### src/rtl/imem_fetch_sequencer.sv
// imem_fetch_sequencer
// Owns the program counter of the non-pipelined MIPS core. It fetches one
// word at a time from a synchronous instruction memory (one-cycle read
// latency) and hands it to the multi-cycle execute logic over valid/ready.
// It then waits for execute to finish, and either advances to pc+4 or
// redirects to a branch/jump target. HALTED and FAULT are terminal states;
// only reset leaves them.

module imem_fetch_sequencer #(
  parameter logic [31:0] RESET_PC  = 32'h0000_0000,
  parameter int unsigned MEM_WORDS = 256
) (
  input  logic                          clk,
  input  logic                          reset,
  input  logic                          start,
  input  logic                          halt,
  output logic [$clog2(MEM_WORDS)-1:0]  mem_addr,
  input  logic [31:0]                   mem_rdata,
  output logic [31:0]                   instr,
  output logic                          instr_valid,
  input  logic                          instr_ready,
  input  logic                          exec_done,
  input  logic                          redirect_en,
  input  logic [31:0]                   redirect_pc,
  output logic [31:0]                   pc,
  output logic                          busy,
  output logic                          fault,
  output logic [31:0]                   retired
);

  // Width of the word address, and the first byte-address bit above the
  // memory space. Any target with a bit set at or above TOP_BIT is out of range.
  localparam int unsigned AW      = $clog2(MEM_WORDS);
  localparam int unsigned TOP_BIT = AW + 2;

  typedef enum logic [2:0] {
    S_IDLE   = 3'd0,
    S_FETCH  = 3'd1,
    S_WAIT   = 3'd2,
    S_VALID  = 3'd3,
    S_EXEC   = 3'd4,
    S_HALTED = 3'd5,
    S_FAULT  = 3'd6
  } state_t;

  // A legal next PC is word aligned and lies inside the instruction memory.
  // pc+4 from the last word therefore fails this check; it does not wrap.
  function automatic logic target_ok(input logic [31:0] target);
    target_ok = (target[1:0] == 2'b00) && ((target >> TOP_BIT) == 32'h0000_0000);
  endfunction

  state_t      state_r;
  state_t      next_state_s;
  logic [31:0] pc_r;
  logic [31:0] instr_r;
  logic        instr_valid_r;
  logic        busy_r;
  logic        fault_r;
  logic [31:0] retired_r;

  logic [31:0] next_pc_s;
  logic        load_pc_s;
  logic        capture_s;
  logic        retire_s;

  // Next-state logic, target selection and the datapath enables.
  always_comb begin
    next_state_s = state_r;
    load_pc_s    = 1'b0;
    capture_s    = 1'b0;
    retire_s     = 1'b0;
    if (redirect_en) begin
      next_pc_s = redirect_pc;
    end else begin
      next_pc_s = pc_r + 32'd4;
    end

    case (state_r)
      S_IDLE: begin
        if (start) begin
          next_state_s = S_FETCH;
        end else begin
          next_state_s = S_IDLE;
        end
      end
      S_FETCH: begin
        // mem_addr is already presented from pc; the memory samples it now.
        next_state_s = S_FETCH == state_r ? S_WAIT : S_IDLE;
      end
      S_WAIT: begin
        capture_s    = 1'b1;
        next_state_s = S_VALID;
      end
      S_VALID: begin
        // instr_valid is high throughout VALID, so ready alone completes the transfer.
        if (instr_ready) begin
          next_state_s = S_EXEC;
        end else begin
          next_state_s = S_VALID;
        end
      end
      S_EXEC: begin
        if (exec_done) begin
          retire_s = 1'b1;
          if (halt) begin
            next_state_s = S_HALTED;
          end else if (!target_ok(next_pc_s)) begin
            next_state_s = S_FAULT;
          end else begin
            load_pc_s    = 1'b1;
            next_state_s = S_FETCH;
          end
        end else begin
          next_state_s = S_EXEC;
        end
      end
      S_HALTED: begin
        next_state_s = S_HALTED;
      end
      S_FAULT: begin
        next_state_s = S_FAULT;
      end
      default: begin
        // An unused encoding can only come from an upset; recover to IDLE.
        next_state_s = S_IDLE;
      end
    endcase
  end

  // State register.
  always_ff @(posedge clk or posedge reset) begin
    if (reset) begin
      state_r <= S_IDLE;
    end else begin
      state_r <= next_state_s;
    end
  end

  // Program counter: it changes only on a successful in-range completion.
  always_ff @(posedge clk or posedge reset) begin
    if (reset) begin
      pc_r <= RESET_PC;
    end else if (load_pc_s) begin
      pc_r <= next_pc_s;
    end else begin
      pc_r <= pc_r;
    end
  end

  // Instruction capture on the closing edge of WAIT; held through VALID and EXEC.
  always_ff @(posedge clk or posedge reset) begin
    if (reset) begin
      instr_r <= 32'h0000_0000;
    end else if (capture_s) begin
      instr_r <= mem_rdata;
    end else begin
      instr_r <= instr_r;
    end
  end

  // Retired counter: one per accepted exec_done, wrapping modulo 2^32.
  always_ff @(posedge clk or posedge reset) begin
    if (reset) begin
      retired_r <= 32'h0000_0000;
    end else if (retire_s) begin
      retired_r <= retired_r + 32'd1;
    end else begin
      retired_r <= retired_r;
    end
  end

  // Status outputs are decoded from the next state so that they are registered
  // and still line up cycle-for-cycle with the state register.
  always_ff @(posedge clk or posedge reset) begin
    if (reset) begin
      instr_valid_r <= 1'b0;
      busy_r        <= 1'b0;
      fault_r       <= 1'b0;
    end else begin
      instr_valid_r <= (next_state_s == S_VALID);
      busy_r        <= (next_state_s inside {S_FETCH, S_WAIT, S_VALID, S_EXEC});
      fault_r       <= (next_state_s == S_FAULT);
    end
  end

  assign mem_addr    = pc_r[AW+1:2];
  assign pc          = pc_r;
  assign instr       = instr_r;
  assign instr_valid = instr_valid_r;
  assign busy        = busy_r;
  assign fault       = fault_r;
  assign retired     = retired_r;

endmodule

### config.mk
export PLATFORM = ihp-sg13g2
export DESIGN_NAME = imem_fetch_sequencer
export DESIGN_NICKNAME = d
export VERILOG_FILES = /design/src/rtl/imem_fetch_sequencer.sv
export SDC_FILE = /design/constraint.sdc
export NUM_CORES = 1
export LEC_CHECK = 0
export BUFFER_PORTS_ARGS = -buffer_cell sg13g2_buf_4
export CAP_MARGIN = 20
export CORE_ASPECT_RATIO = 2
export CORE_MARGIN = 20
export CORE_UTILIZATION = 40
export DETAILED_ROUTE_END_ITERATION = 6
export PLACE_DENSITY = 0.65
export SETUP_SLACK_MARGIN = 0.1
export SLEW_MARGIN = 0
export SYNTH_ARGS = -nofsm -noshare
export SYNTH_HDL_FRONTEND = slang
export SYNTH_SLANG_ARGS = --single-unit
### constraint.sdc
create_clock -name clk -period 3.2 [get_ports clk]
set_input_delay 0.16 -clock clk [delete_from_list [all_inputs] [get_ports clk]]
set_output_delay 0.16 -clock clk [all_outputs]
set_load 0.05 [all_outputs]
==> results of run 1 <==
[cells by family after synthesis]
logic type	Yosys count
AOI/OAI and AO/OA	43
xor gates and xnor gates	32
buffers and inverters	35
DFF	102
muxes	32
and+or+nand+nor	162
[through the flow]
| step | total power [W] | instance area [sq um] | setup WS, ns |
|---|---|---|---|
| 2_1_floorplan | 0.00293 | 8290 | 1.08 |
| 3_3_place_gp | 0.00337 | 10900 | 0.939 |
| 4_1_cts | 0.00454 | 11700 | 0.835 |
| 5_1_grt | 0.00464 | 11700 | 0.574 |
| 3_5_place_dp | 0.00338 | 10900 | 0.855 |
| 6_report | 0.00449 | 11700 | 0.818 |
[Yosys cell counts, types with 2 or more instances]
master      n  area, sq um
xor2_1      8          116
a21oi_1    11         99.8
or2_1       3         27.2
and3_1      5         63.5
nand4_1    19          207
nand2b_1    4         36.3
nand3_1    12          109
or4_1       2         29.0
nand3b_1    2         25.4
buf_2       2         18.1
nor2b_1     4         36.3
buf_1      14          102
nor4_2      4         87.1
and2_1     29          263
nor2_1     27          196
xnor2_1    24          348
nor3_1     15          136
and4_1      4         58.1
a221oi_1    3         43.5
a22oi_1     8         86.8
dfrbpq_1  102         5000
o21ai_1    19          172
inv_1      16         87.1
nor4_1      9         98.0
buf_4       2         29.0
nand2_1    20          145
mux2_1     32          581
[sequential cells by signal, summed over array words and instances, names as in the netlist]
name,cells
instr,32
pc,32
retired,32
state_r,3
busy,1
fault,1
instr_valid,1
[placed cells by master (no fill, tap or decap)]
master and n:
a221oi_1 3, a21o_1 1, and4_1 4, buf_4 177
and2_1 29, inv_1 26, nor2_1 27, and4_2 1
or2_1 3, a21oi_2 1, xnor2_1 24, or4_1 2
mux2_1 32, nand3b_1 2, and3_1 5, buf_8 1
dfrbpq_1 102, buf_16 16, nor3_1 15, nor4_1 9
nor2_2 1, nand4_1 19, nand3_1 12, xor2_1 8
buf_1 28, or3_1 1, a21oi_1 11, nor2b_1 4
nor4_2 4, nand2_1 20, a22oi_1 8, o21ai_1 19
nand2b_1 4
[worst max-delay path by stage]
stage,slack (ns),to,start
final,0.82,pc[11],pc[2]
after global routing,0.57,pc[11],pc[3]
after CTS,0.83,pc[11],pc[3]
after detailed placement,0.86,pc[11],pc[3]
after global placement,0.94,pc[15],pc[3]
after floorplan,1.08,busy,reset
[final cells by class]
class | instances | area, sq um
clock buffer | 17 | 749
clock inverter | 10 | 54.4
timing repair buffer | 205 | 2770
inverter | 16 | 87.1
sequential | 102 | 5000
fill | 1046 | 8600
multi-input combinational | 269 | 3030
[routing by layer]
layer,up-vias,track usage (%),share of wire (%)
Metal1,1921,-,-
Metal2,1627,19.5,51
Metal5,-,0,0
Metal3,47,12.2,47
Metal4,0,0,1.2
[where the power goes]
| group | total [W] | internal, W | switching, W |
|---|---|---|---|
| Sequential | 0.00220 | 0.00209 | 0.000110 |
| Combinational | 0.00116 | 0.000504 | 0.000659 |
| Clock | 0.00113 | 0.000757 | 0.000374 |
[critical path: stages, from the launching register on]
cell and delay, ns:
dfrbpq_1 0.28, nand4_1 0.30, nor4_2 0.32, a21oi_1 0.12
nor2b_1 0.11, nor4_2 0.19, nand4_1 0.44, buf_1 0.24
buf_1 0.16, and2_1 0.11
==> impl_summary.md, run 1 <==
Synth
The sequential area share after synthesis is 60.3%. The cell count after synthesis is 406. The synthesized netlist devotes 18.8% of its cell area to simple gates. The synthesized-area fraction occupied by xor and xnor cells is 5.60%. The count of warnings emitted by yosys is 1. The cell area after technology mapping is 8290 sq um. After synthesis, the netlist uses 33 different library cells. Averaged over all synthesized cells, the footprint is 20.4 sq um. Of the post-synthesis cell area, the part taken by muxes is 7.01%. In this run, synthesis produced a sequential element count of 102. The number of nets produced by synthesis is 477. By area, the combinational part of the netlist is dominated by simple AND/OR/NAND/NOR gates. The most used flip-flop cell after synthesis is dfrbpq_1. Summing the areas of all compound-gate instances in the mapped netlist gives 5.18% of the synthesized area.

Setup path
The critical path data arrival time is 2.56 ns. The startpoint-to-endpoint class of the critical path is reg2reg. The startpoint identified for the worst register-to-register timing path is pc[2]. The launching element type of the critical path is a flop.

STA puts the critical path data required time at 3.38 ns. The worst flop-to-flop path endpoint is pc[11]. In this run the worst path has a maximum fanout of 8. The worst setup path is captured at a flop. Setup slack on the worst reg-to-reg path comes out at 0.82 ns. Counting cells, the worst reg-to-reg path comes to 9.

STA
The hold violation count in the final report is 0. The timing-limited maximum frequency is 420 MHz. The worst clock skew is 0.00398 ns. The final worst-path cycle share is 74.5%. Subtracting the final worst setup slack from the clock period gives 2.38 ns. The measured slew at the worst slew-check pin is 0.451 ns. The final setup violation count is 0.

Measured against its own limit, the worst slew margin works out to 82.0%. The max-fanout violation count is 1. Setup repair after global routing left no endpoint under its margin. The max-slew violation total from the final report was 0.

After routing, the total negative slack on setup checks comes to 0 ns. Across all hold checks on the routed design, the worst slack comes to 0.0563 ns.

Layout
The number of antenna repair diodes is 0. The fraction of layout cells with a size suffix above 1 is 32.5%. For this run, the post-layout net count is 682. From synthesis to final layout, the design area changed by 41.1%. Cells fill 57.6% of the core in the end.

The number of standard cells in the layout, taps in and fillers out is 619.

Routing
The first-pass iteration count of the detailed router is 4. In the final routing, the length of wire on Metal2 measures 9.72 mm. The total Metal3 wirelength after detailed routing is 8.97 mm. The post-route antenna net violation count is 0. The number of vias in the routed layout is 3595. After detailed routing, the number of remaining DRC violations is 0. The routed wire length on Metal4 is 236 microns. The ratio of routed vias to standard cells is 5.81. The violation count after the first detailed-routing iteration is 185. Dividing the detail-routed wire length by the instance count gives 30.6 microns. Wires add up to 18.9 mm.

Floorplanning
During tapcell insertion the tool placed 0 well taps. The overall die area is 34500 sq um. The die boundary height is 244 microns. The area of the placeable core is 20300 sq um. The initial core utilization is 40.8%. The top-level port count is 178. From left edge to right edge, the die measures 142 microns. The standard-cell row count is 53.

Global route
The wire length of the first global-routing pass is 28.7 mm. The via count of the first global-routing pass is 3859. The initial antenna violation count is 0. Entering global routing, the biggest net connects 17 pins.

The global router's overall resource usage is 7.72%. After global routing the overflow that remains totals 0.

CTS
The CTS root buffer is buf_8. The cts-stage hold buffer count is 0. In this run, post-CTS repair resized a total of 0 instances. The later pin in the worst-skew pair is clocked with a latency of 0.29 ns. The number of H-tree levels is 4. The maximum buffer depth of the clock tree is 2.

The clock transition at the register clock pins on the worst setup and hold paths after CTS is 0.03 ns. The number of buffers created by CTS is 17. TritonCTS built the clock tree.

The number of post-CTS setup repair buffers is 0. CTS saw 102 sinks.

Power
The power density over the cells is 384 nW/um^2. The worst-case IR drop observed on VDD is 8470 uV. The leakage power total is 639 nW.

Placement
Input and output buffers added on the ports amount to 177. In this run, placement finished with an instance count of 592. The final RePlAce weighted congestion is 0.563.

After legalization and detailed placement, the total HPWL measured 15.9 mm.

Worst hold path
Counting instances, the worst hold path has a depth of 2. The worst hold path begins at mem_rdata[14]. In this run the worst hold path is classified as in2reg. The worst hold path endpoint is instr[14].

Flow run
The count of maximum capacitance violations is 0.

Outcome
The run finished, with violations left. The final reports fail on max-fanout violations.
Note: power is estimated with default switching activity, not from simulation.
==> run 2, diff against run 1 <==
- clock period: 3.2 -> 2.2 ns (I/O delays scaled with it)
==> impl_summary.md, run 2 (synthesis gave the netlist of run 1 again) <==
Global route
The via count of the first global-routing pass is 4060 (+5.2%). The final global-route overflow total is 0 (unchanged). The largest net degree at the start of global routing was 17 (unchanged). The wire length of the first global-routing pass was 29.8 mm (+4.0%). The global router's overall resource usage is 8.01% (+0.29 points). The initial antenna violation count was 0 (unchanged).

Placement
The placed wire-length estimate after detailed placement is 16.0 mm (+0.78%). The final RePlAce weighted congestion is 0.570 (+1.3%). The post-placement worst setup slack is 0.148 ns (-0.707 ns).

The area of placed instances came to 11000 sq um (+0.58%). The number of input and output port buffers inserted is 177 (unchanged).

CTS
The number of H-tree levels is 4 (unchanged). The clock latency at the later pin of the worst-skew pair is 0.29 ns (about the same). Clock tree synthesis selected as its root buffer the cell buf_8.

The number of buffers created by CTS is 17 (unchanged). The total number of clock tree sinks is 102 (unchanged). The maximum buffer depth of the clock tree is 2 (unchanged). The clock transition at the register clock pins on the worst setup and hold paths after CTS is 0.03 ns (about the same). The TritonCTS clock tree is done.

STA
The remaining max-slew budget at the tightest pin is 78.2% (-3.8 points). The sum of negative setup slack is 0 ns (unchanged). The worst clock skew is 0.00524 ns (+0.00126 ns).

The measured slew at the worst slew-check pin is 0.546 ns (+0.0956 ns). The minimum clock period after layout is 1.88 ns (-0.504 ns). The hold violation count in the final report is 0 (unchanged). The timing-limited maximum frequency was 532 MHz (+27%). The max-slew violation total from the final report was 0 (unchanged).

The final worst-path cycle share came to 85.4% (+11 points). The post-route worst setup slack is 0.322 ns (-0.496 ns). The final-layout worst hold slack is 0.0132 ns (-0.0431 ns).

Setup repair after global routing left no endpoint under its margin. The final setup violation count is 0 (unchanged). The max-fanout violation count is 1 (unchanged).

Setup path
The worst setup slack for register-to-register paths came to 0.32 ns (-0.50 ns). Tracing the worst setup path back leads to its startpoint at pc[9]. The origin of the critical flop-to-flop path is pc[9].

The endpoint identified for the worst register-to-register timing path is busy. The most critical setup path has its endpoint at busy. The worst setup path is captured at a flop. The data required time at the worst endpoint is 2.37 ns (-1.01 ns).

The number of cells on the worst reg-to-reg path was 8 (-1). The launching element type of the critical path is a flop. The biggest fanout along the worst timing path is 7 (-1). The startpoint-to-endpoint class of the critical path is reg2reg. The critical path data arrival time is 2.05 ns (-0.51 ns).

Outcome
The run finished, with violations left. The checks that failed: max-fanout violations.

Floorplanning
The top-level port count is 178 (unchanged). The area of the placeable core is 20300 sq um (unchanged). The standard-cell row count is 53 (unchanged). The initial core utilization is 40.8% (unchanged).

The overall die area is 34500 sq um (unchanged). The die boundary height is 244 microns (unchanged). The die width is 142 microns (unchanged).

The number of well-tap cells placed came to 0 (unchanged).

Flow run
The count of maximum capacitance violations is 0 (unchanged).

Routing
The post-route antenna net violation count is 0 (unchanged). The wire length per cell after detailed routing is 30.1 microns (-1.4%). The first-pass iteration count of the detailed router is 4 (unchanged). The number of vias in the routed layout is 3690 (+2.6%). The ratio of routed vias to standard cells is 5.69 (-2.1%).

The violation count after the first detailed-routing iteration is 183 (-1.1%). The number of remaining DRC errors is 0 (unchanged). The sum of routed wire length over all layers is 19.6 mm (+3.4%).

Layout
In the layout the commonest cells are buf_4 (181), dfrbpq_1 (102), mux2_1 (32). The final instance area came to 12100 sq um (+3.8%). The net count reported at finish is 712 (+4.4%). The relative area change from synthesis to final layout is 46.4%. The final-layout fill cell count is 1036 (-0.96%). The footprint of the multi-input gates is 3030 sq um (about the same).

The core utilization of the finished layout is 59.8% (+2.2 points). The footprint of the flip-flops and latches is 5000 sq um (unchanged). The commonest non-fill, non-tap cell in the layout is buf_4. The number of antenna repair diodes was 0 (unchanged). The fraction of layout cells with a size suffix above 1 was 32.2% (-0.27 points).

Power
The power density over the cells is 541 nW/um^2 (+41%). The worst-case vdd ir drop came to 13100 uV (+55%). The leakage power total is 619 nW (-3.1%).

Worst hold path
The path category of the worst min-delay check is in2reg.
## run 2: changes by cell type in the layout (fill, tap and decap cells not counted), sizes merged
cell,previous run,this run
buf,222,231
dlygate4sd3,0,21
## run 2: area by class of cell
class | count | area share (%)
sequential | 102 | 41.2
timing repair buffer | 235 | 26.5
multi-input combinational | 269 | 25.0
clock buffer | 17 | 6.17
inverter | 16 | 0.718
clock inverter | 10 | 0.448
## run 2: how the worst min path moves through the flow
| stage | startpoint | endpoint | slack, ns | cells after the start |
|---|---|---|---|---|
| floorplan | mem_rdata[30] | instr[30] | 0.24 | 1 |
| global placement | retired[31] | retired[31] | 0.28 | 1 |
| detailed placement | retired[31] | retired[31] | 0.27 | 1 |
| CTS | mem_rdata[29] | instr[29] | 0.001 | 2 |
| global route | mem_rdata[27] | instr[27] | 0.0004 | 2 |
| finish | mem_rdata[13] | instr[13] | 0.01 | 2 |
## run 2: what timing repair did
item / in CTS / in global routing
setup buffers: 0 / 3
hold buffers: 18 / 3
endpoints found under the setup margin: 0 / 32
resized for setup: 0 / 1
hold endpoints to repair: 18 / 3
## run 2: report_power, final
group	switching, W	internal, W
logic	0.000968	0.000758
clock network	0.000539	0.00110
registers	0.000160	0.00303
## run 2: critical path, stage by stage (launching register included)
cell and delay, ns:
dfrbpq_1 0.25, nand4_1 0.28, nor2_2 0.20, and4_1 0.19, nor3_1 0.06, or4_1 0.22
a221oi_1 0.31, a221oi_1 0.17, a21oi_2 0.08
## run 2: stage by stage
| step | total power (W) | std cells |
|---|---|---|
| 6_report | 0.00656 | 649 |
| 2_1_floorplan | 0.00426 | 406 |
| 5_1_grt | 0.00680 | 649 |
| 3_3_place_gp | 0.00491 | 598 |
| 4_1_cts | 0.00662 | 643 |
| 3_5_place_dp | 0.00493 | 598 |
## run 2: routing by layer
metal | wire (microns) | global-route usage [%]
Metal2 | 10000 | 20.5
Metal3 | 9100 | 12.4
Metal4 | 447 | 0
Metal5 | 0 | 0
==> run 3, diff against run 2 <==
- PLACE_DENSITY: 0.65 -> 0.73
==> impl_summary.md, run 3 (synthesis gave the netlist of run 1 again) <==
Placement
The final RePlAce weighted congestion was 0.592 (+3.8%). The number of input and output port buffers inserted is 177 (unchanged). The placed wire-length estimate after detailed placement is 16.4 mm (+2.6%).

Layout
The net count reported at finish is 718 (+0.84%). The core utilization of the finished layout is 60.1% (+0.32 points). The top cell types in the final layout, fill and taps aside, are buf_4 (181), dfrbpq_1 (102), buf_1 (35). The fraction of layout cells with a size suffix above 1 is 31.5% (-0.75 points). The footprint of the multi-input gates was 3030 sq um (about the same). The final-layout fill cell count is 990 (-4.4%). The number of antenna repair diodes is 0 (unchanged). The footprint of the flip-flops and latches is 5000 sq um (unchanged).

Compared with the post-synthesis result, the final layout area differs by 47.2%. The commonest non-fill, non-tap cell in the layout is buf_4.

CTS
The CTS root buffer is buf_8. The number of H-tree levels came to 4 (unchanged). The maximum buffer depth of the clock tree is 2 (unchanged).

The TritonCTS clock tree is done. The number of buffers created by CTS is 17 (unchanged). The clock latency at the later pin of the worst-skew pair is 0.30 ns (about the same). The total number of clock tree sinks is 102 (unchanged).

The number of gates given a new drive strength after cts is 0 (unchanged). The clock transition at the register clock pins on the worst setup and hold paths after CTS is 0.03 ns (about the same).

Routing
The number of remaining DRC errors was 0 (unchanged). The ratio of routed vias to standard cells is 5.96 (+4.8%). The sum of routed wire length over all layers is 20.6 mm (+5.5%).

The violation count after the first detailed-routing iteration is 199 (+8.7%). The number of vias in the routed layout is 3904 (+5.8%). The first-pass iteration count of the detailed router is 4 (unchanged). The wire length per cell after detailed routing is 31.5 microns (+4.5%). The post-route antenna net violation count is 0 (unchanged).

STA
The max-fanout violation count is 1 (unchanged). The hold violation count in the final report was 0 (unchanged). The final worst-path cycle share is 86.8% (+1.4 points). The timing-limited maximum frequency was 524 MHz (-1.6%). The max-slew violation total from the final report is 0 (unchanged). The remaining max-slew budget at the tightest pin is 77.8% (-0.43 points).

The measured slew at the worst slew-check pin is 0.557 ns (+0.0107 ns). Setup repair after global routing left no endpoint under its margin. The minimum clock period after layout is 1.91 ns (+0.0304 ns). The worst clock skew was 0.0106 ns (+0.00538 ns).

The sum of negative setup slack is 0 ns (unchanged). The final setup violation count came to 0 (unchanged).

Outcome
The flow ran to the end, but the final reports show violations. The final reports fail on max-fanout violations.

Power
The net load switching power was 0.00170 W (+1.8%). The worst-case vdd ir drop was 6510 uV (-50%). The share of total power in the clock network is 25.1% (about the same). The internal power of the cells is 0.00490 W (about the same). The fraction of power consumed by combinational cells is 26.4% (about the same). The leakage power total is 622 nW (+0.46%). The switching part of the total power is 25.7% (+0.33 points). The power density over the cells is 540 nW/um^2 (about the same). The sequential fraction of design power is 48.5% (-0.2 points).

Floorplanning
The top-level port count is 178 (unchanged). The standard-cell row count was 53 (unchanged). The number of well-tap cells placed was 0 (unchanged). The area of the placeable core is 20300 sq um (unchanged). The overall die area is 34500 sq um (unchanged). The die width is 142 microns (unchanged).

The initial core utilization was 40.8% (unchanged). The die boundary height is 244 microns (unchanged).

Global route
The via count of the first global-routing pass is 4021 (-0.96%). The wire length of the first global-routing pass came to 30.1 mm (+1.0%). The global router's overall resource usage is 8.21% (+0.20 points). The final global-route overflow total was 0 (unchanged). The initial antenna violation count is 0 (unchanged). The largest net degree at the start of global routing is 17 (unchanged).

Flow run
The count of maximum capacitance violations came to 0 (unchanged).

Setup path
The setup path with the least slack is of type reg2reg. The critical path data arrival time is 2.09 ns (+0.04 ns). The launching element type of the critical path is a flop. The biggest fanout along the worst timing path is 8 (+1). The data required time at the worst endpoint is 2.38 ns (about the same). STA classifies the critical path endpoint as a flop.

Worst hold path
In this run the worst hold path is classified as in2reg.
## run 3: cell count changes in the layout (fill, tap and decap cells not counted)
cell | previous run | this run
and2_2 | 1 | 0
dlygate4sd3_1 | 21 | 24
buf_1 | 30 | 35
buf_2 | 3 | 1
and2_1 | 28 | 29
## run 3: worst paths after layout
check | start | slack (ns) | to | cells after the start
worst max-delay path | state_r[1] | 0.29 | retired[31] | 8
worst min-delay path | mem_rdata[5] | 0.01 | instr[5] | 2
worst max register to register | state_r[1] | 0.29 | retired[31] | 8
worst min register to register | retired[31] | 0.28 | retired[31] | 1
max in group asynchronous | reset | 1.51 | retired[9] | 4
min in group asynchronous | reset | 0.15 | instr[5] | 2
## run 3: what timing repair did
item                                   CTS  global route
endpoints found under the hold margin   20             4
setup buffers                            0             5
setup endpoints to repair                0            12
hold buffers                            20             4
## run 3: worst max-delay path, stage by stage (launching register included)
cell	delay, ns
dfrbpq_1	0.22
or2_1	0.17
nor4_2	0.20
nand4_1	0.25
nor4_2	0.22
and2_1	0.22
and4_2	0.25
nand4_1	0.14
xnor2_1	0.11
## run 3: power groups by stage
stage / Clock [W] / Sequential, W / Combinational [W]
2_1_floorplan: 0 / 0.00376 / 0.000498
3_3_place_gp: 0 / 0.00320 / 0.00169
3_5_place_dp: 0 / 0.00322 / 0.00171
4_1_cts: 0.00169 / 0.00320 / 0.00175
5_1_grt: 0.00176 / 0.00323 / 0.00183
6_report: 0.00165 / 0.00320 / 0.00174
## run 3: routing by layer
layer,wire (microns),track usage [%],up-vias
Metal1,-,-,1997
Metal2,10800,21.2,1827
Metal3,9410,12.5,80
Metal4,440,0.0676,0
Metal5,0,0,-
## run 3: final cells by class
| cell class | instances | area share (%) |
|---|---|---|
| clock inverters | 10 | 0.446 |
| flip-flops and latches | 102 | 41.0 |
| multi-input cells | 269 | 24.8 |
| clock buffers | 17 | 6.14 |
| inverters | 16 | 0.714 |
| repair buffers | 241 | 26.9 |
## run 3: stage by stage
stage,cells,cell area (sq um),setup slack [ns],power (W),hold slack (ns)
6_report,655,12200,0.291,0.00659,0.0141
5_1_grt,655,12200,0.0972,0.00683,0.00345
4_1_cts,646,12100,0.213,0.00663,0.000712
3_5_place_dp,599,10900,0.222,0.00492,0.278
3_3_place_gp,599,10900,0.311,0.00489,0.275
2_1_floorplan,406,8290,0.127,0.00426,0.239
